## config.mk

```make
export PLATFORM = asap7
export DESIGN_NAME = aes_stream
export DESIGN_NICKNAME = d
export VERILOG_FILES = /design/src/rtl/aes_stream.sv
export SDC_FILE = /design/constraint.sdc
export NUM_CORES = 1
export LEC_CHECK = 0
export BUFFER_PORTS_ARGS = -buffer_cell BUFx4_ASAP7_75t_R
export CAP_MARGIN = 5
export CORE_ASPECT_RATIO = 0.6
export CORE_UTILIZATION = 49
export CORNER = TC
export CTS_BUF_LIST = BUFx16f_ASAP7_75t_R
export DETAILED_ROUTE_END_ITERATION = 8
export GPL_TIMING_DRIVEN = 0
export PLACE_DENSITY = 0.73
export SYNTH_ARGS = -nofsm -noshare
export SYNTH_HDL_FRONTEND = slang
export SYNTH_SLANG_ARGS = --single-unit
```

## constraint.sdc

```tcl
# times in ps, capacitances in fF
create_clock -name clk -period 310 [get_ports clk]
set_input_delay 31 -clock clk [delete_from_list [all_inputs] [get_ports clk]]
set_output_delay 31 -clock clk [all_outputs]
set_load 2 [all_outputs]
```

## src/rtl/aes_stream.sv

```systemverilog
// Stream wrapper around a block cipher: collects NW input words into one block, starts the cipher,
// then returns the NW result words with valid/ready handshaking. NW must be a power of two (>= 2).
module aes_stream #(
  parameter int NW      = 4,
  parameter int TIMEOUT = 255
) (
  input  logic                   clk,
  input  logic                   rst,
  input  logic                   in_valid,
  output logic                   in_ready,
  input  logic [31:0]            in_data,
  output logic [4*NW-1:0][7:0]   Data_out,
  output logic                   Enable_out,
  input  logic [4*NW-1:0][7:0]   Data_in,
  input  logic                   Ready_in,
  output logic                   out_valid,
  input  logic                   out_ready,
  output logic [31:0]            out_data,
  output logic                   busy,
  output logic                   err
);

  localparam int CW = $clog2(NW);
  localparam int TW = $clog2(TIMEOUT + 1);

  typedef enum logic [1:0] {LOAD, START, WAIT, DRAIN} state_t;

  state_t          state_q, state_d;
  logic [CW-1:0]   wcnt_q, wcnt_d;
  logic [CW-1:0]   rcnt_q, rcnt_d;
  logic [TW-1:0]   tcnt_q, tcnt_d;
  logic            err_q, err_d;
  logic [31:0]     inBuf_q  [NW];
  logic [31:0]     inBuf_d  [NW];
  logic [31:0]     resBuf_q [NW];
  logic [31:0]     resBuf_d [NW];
  logic [31:0]     capWord  [NW];

  // Word w occupies bytes 4w..4w+3 of the cipher block, most significant byte first.
  for (genvar w = 0; w < NW; w++) begin : g_word
    for (genvar b = 0; b < 4; b++) begin : g_byte
      assign Data_out[4*w+b] = inBuf_q[w][31-8*b -: 8];
    end
    assign capWord[w] = {Data_in[4*w], Data_in[4*w+1], Data_in[4*w+2], Data_in[4*w+3]};
  end

  always_ff @(posedge clk) begin
    if (rst) begin
      state_q <= LOAD;
      wcnt_q  <= '0;
      rcnt_q  <= '0;
      tcnt_q  <= '0;
      err_q   <= 1'b0;
      for (int w = 0; w < NW; w++) begin
        inBuf_q[w]  <= '0;
        resBuf_q[w] <= '0;
      end
    end else begin
      state_q  <= state_d;
      wcnt_q   <= wcnt_d;
      rcnt_q   <= rcnt_d;
      tcnt_q   <= tcnt_d;
      err_q    <= err_d;
      inBuf_q  <= inBuf_d;
      resBuf_q <= resBuf_d;
    end
  end

  always_comb begin
    state_d    = state_q;
    wcnt_d     = wcnt_q;
    rcnt_d     = rcnt_q;
    tcnt_d     = tcnt_q;
    err_d      = err_q;
    inBuf_d    = inBuf_q;
    resBuf_d   = resBuf_q;
    in_ready   = 1'b0;
    Enable_out = 1'b0;
    out_valid  = 1'b0;
    unique case (state_q)
      LOAD: begin
        in_ready = 1'b1;
        if (in_valid) begin
          inBuf_d[wcnt_q] = in_data;
          if (wcnt_q == CW'(NW - 1)) begin
            wcnt_d  = '0;
            state_d = START;
          end else begin
            wcnt_d = wcnt_q + CW'(1);
          end
        end
      end
      START: begin
        Enable_out = 1'b1;
        tcnt_d     = '0;
        state_d    = WAIT;
      end
      WAIT: begin
        // A response in the same cycle as the final timeout tick still wins.
        if (Ready_in) begin
          resBuf_d = capWord;
          state_d  = DRAIN;
        end else begin
          tcnt_d = tcnt_q + TW'(1);
          if (tcnt_d == TW'(TIMEOUT)) begin
            err_d   = 1'b1;
            wcnt_d  = '0;
            state_d = LOAD;
          end
        end
      end
      DRAIN: begin
        out_valid = 1'b1;
        if (out_ready) begin
          if (rcnt_q == CW'(NW - 1)) begin
            rcnt_d  = '0;
            state_d = LOAD;
          end else begin
            rcnt_d = rcnt_q + CW'(1);
          end
        end
      end
      default: state_d = LOAD;
    endcase
  end

  assign out_data = resBuf_q[rcnt_q];
  assign busy     = (state_q != LOAD);
  assign err      = err_q;

endmodule

```

* Word-level counts from Yosys, hierarchy flattened
Cells that the tools add are included.
** Cells by class
- Muxes and demuxes :: 23
- Shifts and indexed selects :: 0
- Divide/modulo/power cells :: 0
- Multiply operators :: 0
- Add/subtract/negate cells :: 3
- Reduce and logical (&&, ||, !) cells :: 12
- $lt $le $gt $ge :: 3
- Bitwise operators :: 3
- Eq/ne operators :: 13
** Operator list (count)
- 128-bit bitwise mux :: 1
- 32-bit two-way mux :: 3
- 32-bit binary-select mux with 2-bit select :: 1
- 32-bit demux with 2-bit select :: 1
- 2-bit two-way mux :: 10
- 8-bit one-hot mux with 2 select lines :: 1
- 2-bit inequality test (second input constant) :: 6
- 8-bit by 1-bit adder with 8-bit output (second input constant) :: 1
- 2-bit == test (second input constant) :: 4
- 8-bit == test (second input constant) :: 1
- 8-bit two-way mux :: 1
- 2-bit one-hot mux with 4 select lines :: 1
- 2-bit AND reduction :: 4
- 3-bit greater-or-equal comparator (second input constant) :: 2
- 2-bit inverter with 3-bit output :: 2
- 2-bit nonzero test :: 3
- 5-bit AND reduction :: 1
- 2-bit by 1-bit adder with 2-bit output (second input constant) :: 2
- 2-bit one-hot mux with 2 select lines :: 1
- 4-bit AND reduction :: 1
- 3-bit by 1-bit less-than comparator with 1-bit output (second input constant) :: 1
- 1-bit two-way mux :: 3
- 3-bit inequality test (second input constant) :: 1
- 3-bit AND reduction :: 1
- other kinds (4) :: 4
** Word-level totals
- RAM bits :: 0
- Logic and storage cells :: 70
- Input port bits :: 165
- Memory bits (read-only) :: 0
- Flip-flop bits (word level) :: 271
- Memories :: 0
- Bits in latches :: 0

* Longest topological paths before layout
Gate-level depths: netlist of run 1.
- Depth in word-level cells :: 6
- Mapped depth :: 8
- Gate-level depth less buffers :: 4

* Worst setup path after synthesis of run 1
Ideal clock, no wire load.
- Path type :: register to register
- From :: register state_q[0]
- To :: register resBuf_q[32] in the netlist's numbering
- Required time :: 289.9 ps
- Cell stages (with the launch flop) :: 9
- Path slack :: 64.2 ps
- Arrival time :: 225.7 ps
- Cell sequence :: DFFHQNx1 > BUFx6f > INVx3 > OR3x1 > BUFx3 > BUFx12f > BUFx4f > NAND2x1 > OA211x2
** On the way
- Longest elaborated chain between the ends :: 2
** RTL lines
- start, declared :: RTL line 28 : state_t state_q, state_d;
- start signal, assigned :: RTL line 59 : state_q <= state_d;
- 2-bit == test :: RTL line 80 : unique case (state_q)
- 2-bit AND reduction (no source line)
- end signal, assigned :: RTL line 65 : resBuf_q <= resBuf_d;
- end, declared :: RTL line 35 : logic [31:0] resBuf_q [NW];
Every way passes these cells.
A chain may end at the register's enable or synchronous reset.

* Final worst setup path of run 1
- From :: register rcnt_q[1]
- To :: output port out_data[30]
** On the way
- Longest elaborated chain between the ends :: 4
** RTL lines
- start, declared :: RTL line 30 : logic [CW-1:0] rcnt_q, rcnt_d;
- start signal, assigned :: RTL line 61 : rcnt_q <= rcnt_d;
- 2-bit inverter with 3-bit output (implied by the code) :: RTL line 127 : assign out_data = resBuf_q[rcnt_q];
- 32-bit binary-select mux with 2-bit select :: RTL line 127
- 32-bit two-way mux (implied by the code) (2 in a row) :: RTL line 127
- end, declared :: RTL line 18 : output logic [31:0] out_data,
Every way passes these cells. The select of a mux whose other input is x is not followed.

==> metrics, run 1 <==
Yosys cell types 32; Final Instance Area 230.0 µm²; initial core utilization 49.84%; proportion of layout cells with a drive suffix above 1 53.75%; synth cell count leaders OA211x2, DFFHQNx1, NAND2x1; DP Area 209.2 µm²; WP data required 279 ps; clock transition at the registers of the reported paths 18 ps; syn_area_per_cell 0.1324 µm²; first-pass GRT wire length 7.488 mm; Post-Syn Nets 1468; H-tree levels 1; Simple-Gate Fraction of Synth Area 15.61%; IO Port Bufs 329; WP buf/inv 3; crit end category primary output; cell count after synthesis 1303; Hold Fails Final Rpt 0; DIE HEIGHT 16.53 µm; TritonCTS clock tree built; setup violators final 32; largest cells by area after synthesis DFFHQNx1, OA211x2, NAND2x1; pin count of the biggest net entering global routing 26; via count 14750; clk sink count 271; Hold Path Class input pin to flop; Max VDD drop 3.792 mV; vias in the first global route 13426; # DRC 0; Max-cap violations 0; Critical-path top delay cell DFFHQNx2; share of the synthesized area in the top cell type 45.80%; period utilisation layout 103.4%; Post-synth ARST share 0%; RSZ-0062 raised after global routing yes; root buf cell BUFx16f; largest family of logic cells by synthesized area compound AO/OA/AOI/OAI gates; Final nets 1982; top-count cell post-synth OA211x2; fin. max-slew vios 0; number of iterations in the first detailed-routing pass 4; Reg area 79.04 µm²; Power Density 9244 nW/µm²; Crit path arrival time 289 ps; Clock Path Buffers 3; failing checks setup timing; area delta synth->final 33.31%; Synth area leader DFFHQNx1; GR Overflow Total 0; Synth Flop Type DFFHQNx1; Synth Warn # 1; chip width 26.22 µm; Max Freq 3121 MHz; Rows 53; number of DRC markers in iteration 0 400; CP Cell Sequence INVx2, BUFx2, OA211x2, AO21x1, BUFx4f; XOR/XNOR Fraction of Synth Area 0.2789%; #FFs+latches synth 271; Adder-Cell Fraction of Synth Area 0%; worst clock skew 6.234 ps; sequential element share of the synthesized area 45.80%; CP max FO 10; CP max stage delay 67 ps; worst slew pin tran 71.32 ps; core area 346.2 µm²; area of the multi-input gates 75.77 µm²; Critical Path Source Type flop; slew margin rel. 77.71%; CTS Buf Count 15; DIE AREA 433.6 µm²; drt wl/cell 2.594 µm; Power Total 2.126 mW; delay-heaviest family, CP buffers and inverters; Post-DP HPWL 3.786 mm; routability congestion estimate 0.5954; DR vias/cell 7.639; Tmin final 320.5 ps; type of the worst setup path flop to primary output; Worst-Skew Late Latency 70 ps; leakage power 260.7 nW; status finished with violations; WL final 5.009 mm; complex-gate fraction of the synthesized area 28.03%; I/O pins 330; worst hold slack 2.701 ps; Worst Setup Slack, final -10.45 ps; # fillers 1752; Mapped Area 172.5 µm²; Antenna Cells 0; GR Util All Layers 13.54%; post-route ant nets 0
[worst register-to-register path, stage delays in order, from the launching register on]
cell      delay, ps
DFFHQNx1         54
BUFx6f           27
INVx3            13
OR3x1            29
BUFx3            25
BUFx12f          24
BUFx4f           35
NAND2x1          20
OA211x2          28
[path summary, 6_finish.rpt]
| kind | from | endpoint | slack, ps | cells past startpoint |
|---|---|---|---|---|
| hold / removal | in_data[3] | Data_out[59]$_SDFFE_PP0P_ | 3 | 2 |
| setup reg to reg | state_q[0]$_SDFFE_PP0P_ | resBuf_q[105]$_SDFFE_PP0P_ | 39 | 8 |
| hold reg to reg | tcnt_q[7]$_SDFFE_PP0P_ | tcnt_q[7]$_SDFFE_PP0P_ | 67 | 1 |
| setup / recovery | rcnt_q[1]$_SDFFE_PP0P_ | out_data[30] | -10 | 5 |
[where the power goes]
part	switching (mW)	internal (mW)	total, mW
combinational	0.120	0.168	0.288
sequential	0.00911	1.07	1.08
clock	0.372	0.388	0.760
[repair_timing]
action,4_1_cts,5_1_grt
pin swaps,25,5
hold buffers,149,12
gates cloned,5,0
endpoints found under the hold margin,205,18
resized for setup,87,0
setup endpoints to repair,32,32
setup buffers,2,0
[cell families after synthesis]
| kind of cell | Yosys count |
|---|---|
| compound gates | 438 |
| xor+xnor | 3 |
| buf+inv | 290 |
| flops | 271 |
| simple gates | 301 |
[layout make-up]
type / instances / share of cell area [%]
sequential: 271 / 34.36
inverter: 176 / 3.372
tap: 106 / 1.344
multi-input combinational: 742 / 32.94
clock buffer: 17 / 2.371
timing repair buffer: 497 / 20.40
clock inverter: 8 / 0.2472
buffer: 114 / 4.957
[sequential cells by signal, indices dropped and copies added, names as in the netlist]
name      count
state_q       2
wcnt_q        2
rcnt_q        2
err           1
resBuf_q    128
tcnt_q        8
Data_out    128
[through the flow]
step	std cells	utilization [%]	setup WS [ps]	TNS, ps
floorplan	1303	-	64.22	0
global placement	1738	60.43	18.02	0
detailed placement	1738	60.43	19.99	0
CTS	1919	66.19	-7.061	-157.3
global route	1931	66.44	-17.25	-451.7
finish	1931	66.44	-10.45	-171.0
[metal layers]
layer,routed length (µm),GRT usage [%],vias to the layer above
M6,6,0.1842,2
M3,2122,23.85,1201
M2,2012,34.71,7845
M4,595,3.918,267
M7,0,0,-
M5,272,4.200,4
M1,-,-,5431
[placed cells by master, fill, tap and decap left out, types with 17 or more instances in the layout]
master	instances
AO21x1	100
BUFx16f	17
BUFx2	229
BUFx4	299
BUFx4f	44
DFFHQNx1	270
INVx1	173
NAND2x1	227
OA211x2	292
OAI21x1	37
OR2x2	33
Power figures use the tool's default switching activity.
==> inputs of run 2 (changes only) <==
==> constraint.sdc (replaced) <==
# times in ps, capacitances in fF
create_clock -name clk -period 310 [get_ports clk]
set_input_delay 0 -clock clk [delete_from_list [all_inputs] [get_ports clk]]
set_output_delay 0 -clock clk [all_outputs]
set_load 2 [all_outputs]
==> run 2 against run 1 <==
Against the previous run: global-route usage grew 0.47 points; first-iteration DRC count increased by 8.5%; total power is 1.9% higher; the flow now finishes without violations; clock-buffer cell count unchanged; cell area up 5.9%; clock skew fell by 0.54 ps; core utilization up 3.9 points; clock power about the same; critical path depth unchanged; worst setup slack better by 22 ps; die area stayed put; routed wire length increased by 4.4%; critical endpoint is now out_data[28].
==> metrics, run 2 (same netlist as run 1, synthesis figures left out) <==
area delta synth->final 41.19%; Crit path arrival time 298 ps (+9 ps); first-pass GRT wire length 7.815 mm (+4.4%); chip width 26.22 µm (unchanged); type of the worst setup path flop to primary output; Critical path origin rcnt_q[1]$_SDFFE_PP0P_; leakage power 270.1 nW (+3.6%); final instance count without filler cells 2148 (+11%); IO Port Bufs 329 (unchanged); Critical Path Source Type flop; RSZ-0062 raised after global routing no; flop2flop setup slack 29 ps (-10 ps); clock transition at the registers of the reported paths 19 ps (about the same); fin. max-slew vios 0 (unchanged); root buf cell BUFx16f; CP max FO 10 (unchanged); period utilisation layout 96.15% (-7.2 points); Max Freq 3355 MHz (+7.5%); Hold Fails Final Rpt 0 (unchanged); CTS Buf Count 15 (unchanged); pin count of the biggest net entering global routing 26 (unchanged); TritonCTS clock tree built; setup violators final 0 (-100%); most common library cell in the layout ignoring fill and taps BUFx2; via count 15803 (+7.1%); placed insts 1738 (unchanged); M3 wire length 2.319 mm (+9.3%); Tmin final 298.1 ps (-22.38 ps); WL final 5.227 mm (+4.4%); M4 wire len 601 µm (+1.0%); GR Util All Layers 14.01% (+0.47 points); Worst-Skew Late Latency 69 ps (about the same); critical path endpoint out_data[28]; slew margin rel. 77.25% (-0.46 points); DIE HEIGHT 16.53 µm (unchanged); I/O pins 330 (unchanged); reg2reg start state_q[0]$_SDFFE_PP0P_; worst clock skew 5.695 ps (-0.5391 ps); Hold Path Class input pin to flop; worst slew pin tran 72.80 ps (+1.474 ps); routability congestion estimate 0.5954 (unchanged); status completed; # DRC 0 (unchanged); WP data required 310 ps (+31 ps); clk sink count 271 (unchanged); post-route ant nets 0 (unchanged); drt wl/cell 2.433 µm (-6.2%); proportion of layout cells with a drive suffix above 1 58.67% (+4.9 points); WL M2 2.026 mm (+0.70%); vias in the first global route 14567 (+8.5%); crit end category primary output; Rows 53 (unchanged); Clock Path Buffers 3 (unchanged); initial core utilization 49.84% (unchanged); H-tree levels 1 (unchanged); Final TNS setup 0 ps (+171.0 ps); Post-DP HPWL 3.786 mm (unchanged); GR Overflow Total 0 (unchanged); Critical R2R Capture resBuf_q[88]$_SDFFE_PP0P_; Max-cap violations 0 (unchanged); most frequent cells in the layout BUFx2, BUFx4, OA211x2; number of iterations in the first detailed-routing pass 4 (unchanged); DIE AREA 433.6 µm² (unchanged); Worst R2R Path Depth 9 (+1); Power Density 8896 nW/µm² (-3.8%); core area 346.2 µm² (unchanged); number of DRC markers in iteration 0 434 (+8.5%); Max VDD drop 3.950 mV (+4.2%); Final nets 2199 (+11%); Antenna Cells 0 (unchanged); DR vias/cell 7.357 (-3.7%)
run 2: final cells by class:
cell class	instances	area, µm²
plain buffers	114	10.24
clock buffers	17	5.453
clock inverters	8	0.5686
fillers	1729	102.6
inverters	176	7.757
multi-input cells	742	75.77
flip-flops and latches	271	79.04
well taps	106	3.091
repair buffers	714	61.67
run 2: critical path, cell delays in order, from the launching register on:
cell and delay (ps):
DFFHQNx2 70, INVx2 20, BUFx2 36, OA211x2 45, AO21x1 26, BUFx4 29
run 2: per-stage QoR:
step	utilization, %	cell area [µm²]	setup slack, ps	hold WS (ps)	power [mW]
floorplan	-	172.5	64.22	-2.830	1.239
global placement	60.43	209.2	45.28	26.13	1.366
detailed placement	60.43	209.2	45.27	26.56	1.367
CTS	69.68	241.2	1.432	-30.26	2.161
global route	70.36	243.6	3.295	-0.03448	2.206
finish	70.36	243.6	11.93	2.687	2.167
run 2: timing repair:
item	in CTS	in global routing
cloned	0	0
hold buffers	354	29
setup endpoints to repair	31	32
gates resized for setup	13	4
hold endpoints to repair	262	29
setup buffers	0	2
run 2: report_power, final:
part	internal [mW]	switching [mW]	total [mW]
Combinational	0.196	0.130	0.327
Sequential	1.07	0.00914	1.08
Clock	0.388	0.373	0.761
Total	1.65	0.512	2.17
run 2: per-layer routing:
| layer | track usage, % | part of all wire [%] |
|---|---|---|
| M6 | 0.1842 | 0.11 |
| M7 | 0 | 0 |
| M2 | 34.59 | 39 |
| M5 | 4.283 | 5.2 |
| M4 | 3.618 | 11 |
| M3 | 26.16 | 44 |
run 2: worst min path at each step:
stage,startpoint,end,cells after the start
5_1_grt,Data_in[72],resBuf_q[48]$_SDFFE_PP0P_,4
3_5_place_dp,rst,err$_SDFFE_PP0P_,2
2_1_floorplan,rst,err$_SDFFE_PP0P_,1
6_report,Data_in[61],resBuf_q[69]$_SDFFE_PP0P_,4
4_1_cts,Data_in[82],resBuf_q[42]$_SDFFE_PP0P_,2
3_3_place_gp,rst,err$_SDFFE_PP0P_,2
==> inputs of run 3 (changes only) <==
--- a/config.mk
+++ b/config.mk
@@ -12,8 +12,7 @@
 export CORNER = TC
 export CTS_BUF_LIST = BUFx16f_ASAP7_75t_R
 export DETAILED_ROUTE_END_ITERATION = 8
-export GPL_TIMING_DRIVEN = 0
-export PLACE_DENSITY = 0.73
+export PLACE_DENSITY = 0.75
 export SYNTH_ARGS = -nofsm -noshare
 export SYNTH_HDL_FRONTEND = slang
 export SYNTH_SLANG_ARGS = --single-unit
==> run 3 against run 2 <==
Against the previous run: sequential cell count unchanged; largest cell class unchanged; worst hold slack worse by 0.51 ps; clock power down 5.9%; clock skew up 0.57 ps; fmax down 2.7%; register-to-register slack worse by 26 ps; total power down 2.7%; die area unchanged; worst setup slack worse by 8.4 ps; cell count down 4.3%; critical path depth unchanged.
==> metrics, run 3 (same netlist as run 1, synthesis figures left out) <==
H-tree levels 1 (unchanged); Final nets 2106 (-4.2%); via count 14730 (-6.8%); WL M2 1.621 mm (-20%); # fillers 1651 (-4.5%); Critical path origin state_q[1]$_SDFFE_PP0P_; I/O pins 330 (unchanged); most frequent cells in the layout BUFx2, BUFx4, OA211x2; RSZ-0062 raised after global routing no; Max VDD drop 4.733 mV (+20%); root buf cell BUFx16f; TritonCTS clock tree built; placed insts 1656 (-4.7%); crit end category flop; Final TNS setup 0 ps (unchanged); status completed; reg2reg start state_q[1]$_SDFFE_PP0P_; vias in the first global route 13834 (-5.0%); Antenna Cells 0 (unchanged); WL final 4.525 mm (-13%); CP max FO 90 (+80); slew margin rel. 48.00% (-29 points); clock transition at the registers of the reported paths 18 ps (about the same); CTS Buf Count 15 (unchanged); Post-DP HPWL 2.807 mm (-26%); Clock power frac 33.9% (-1.2 points); Hold Fails Final Rpt 0 (unchanged); leakage power 263.1 nW (-2.6%); worst hold path endpoint resBuf_q[82]$_SDFFE_PP0P_; setup violators final 0 (unchanged); sw frac 23.71% (+0.069 points); DR vias/cell 7.168 (-2.6%); Rows 53 (unchanged); Max-cap violations 0 (unchanged); Max Freq 3263 MHz (-2.7%); flop2flop setup slack 4 ps (-26 ps); worst hold start Data_in[42]; Power Density 8873 nW/µm² (-0.26%); DIE AREA 433.6 µm² (unchanged); core area 346.2 µm² (unchanged); proportion of layout cells with a drive suffix above 1 56.85% (-1.8 points); number of DRC markers in iteration 0 347 (-20%); Crit path arrival time 362 ps (+64 ps); fin. max-slew vios 0 (unchanged); Int Power 1.608 mW (-2.8%); IO Port Bufs 329 (unchanged); Gate power share 14.8% (-0.3 points); sw power 0.5000 mW (-2.4%); Critical R2R Capture resBuf_q[40]$_SDFFE_PP0P_; first-pass GRT wire length 6.944 mm (-11%); post-route ant nets 0 (unchanged); worst clock skew 6.268 ps (+0.5733 ps); chip width 26.22 µm (unchanged); WP data required 365 ps (+55 ps); sequential share of power 51.2% (+1.4 points); Min-Delay Path Depth 4 (unchanged); routability congestion estimate 0.5415 (-9.1%); type of the worst setup path flop to flop; M3 wire length 2.224 mm (-4.1%); number of iterations in the first detailed-routing pass 4 (unchanged); pin count of the biggest net entering global routing 99 (+280%); drt wl/cell 2.202 µm (-9.5%); area delta synth->final 37.72%; GR Overflow Total 0 (unchanged); most common library cell in the layout ignoring fill and taps BUFx2; # DRC 0 (unchanged); clk sink count 271 (unchanged); worst slew pin tran 166.4 ps (+93.59 ps); Clock Path Buffers 3 (unchanged); Worst-Skew Late Latency 71 ps (+2 ps); Critical Path Source Type flop; GR Util All Layers 12.02% (-2.0 points); initial core utilization 49.84% (unchanged); Hold Path Class input pin to flop; Tmin final 306.5 ps (+8.424 ps); DIE HEIGHT 16.53 µm (unchanged); period utilisation layout 98.87% (+2.7 points); final instance count without filler cells 2055 (-4.3%); M4 wire len 441 µm (-27%); Worst R2R Path Depth 5 (-4)
==> run 3: changes by cell type in the layout (fill, tap and decap cells not counted), moves of 5 or more <==
cell     change
BUFx6f      +13
BUFx2       -86
NAND2x2      +5
BUFx3       -11
NAND2x1      -5
BUFx4f      -12
==> run 3: cell type report <==
class,instances,area (µm²),area share (%)
clock buffers,15,4.811,2.025
clock inverters,10,0.6998,0.2945
inverters,176,7.800,3.283
multi-input cells,742,76.06,32.01
flip-flops and latches,271,79.07,33.28
well taps,106,3.091,1.301
repair buffers,735,66.08,27.81
==> run 3: what timing repair did <==
| action | CTS | global route |
|---|---|---|
| hold endpoints to repair | 262 | 53 |
| gates cloned | 0 | 3 |
| hold buffers | 337 | 32 |
| pin swaps | 0 | 4 |
| gates resized for setup | 1 | 13 |
| setup buffers | 0 | 2 |
| setup endpoints to repair | 10 | 25 |
==> run 3: layer usage <==
metal  GRT usage, %  vias up  share of wire [%]
M4            3.574      269                9.7
M1                -     5679                  -
M6                0        0                  0
M2            26.45     7825                 36
M5            4.135        0                5.2
M7                0        -                  0
M3            24.50      957                 49
==> run 3: critical path, stage by stage (launching register included) <==
cell and delay (ps):
DFFHQNx2 74, BUFx3 34, OR3x1 37, BUFx10 36, NAND2x1 31, OA211x2 32
==> run 3: power by group through the flow <==
stage | Combinational [mW] | Sequential (mW) | Clock (mW)
floorplan | 0.123 | 1.12 | 0
global placement | 0.239 | 1.12 | 0
detailed placement | 0.240 | 1.12 | 0
CTS | 0.304 | 1.08 | 0.718
global route | 0.325 | 1.08 | 0.747
finish | 0.312 | 1.08 | 0.716
==> run 3: worst max path at each step <==
| stage | endpoint |
|---|---|
| after CTS | out_data[0] |
| after global placement | Data_out[66]$_SDFFE_PP0P_ |
| final | resBuf_q[40]$_SDFFE_PP0P_ |
| after detailed placement | Data_out[66]$_SDFFE_PP0P_ |
| after global routing | out_data[6] |
| after floorplan | resBuf_q[32]$_SDFFE_PP0P_ |
==> run 3: per-stage QoR <==
step	utilization (%)	cell area [µm²]	setup WS, ps	hold WS [ps]	total power, mW
after floorplan	-	172.5	64.22	-2.830	1.239
after global placement	58.79	203.5	28.50	27.92	1.356
after detailed placement	58.79	203.5	25.66	28.13	1.357
after CTS	67.50	233.7	0.3203	-31.17	2.104
after global routing	68.64	237.6	0.04843	0.03753	2.151
final	68.64	237.6	3.508	2.176	2.108
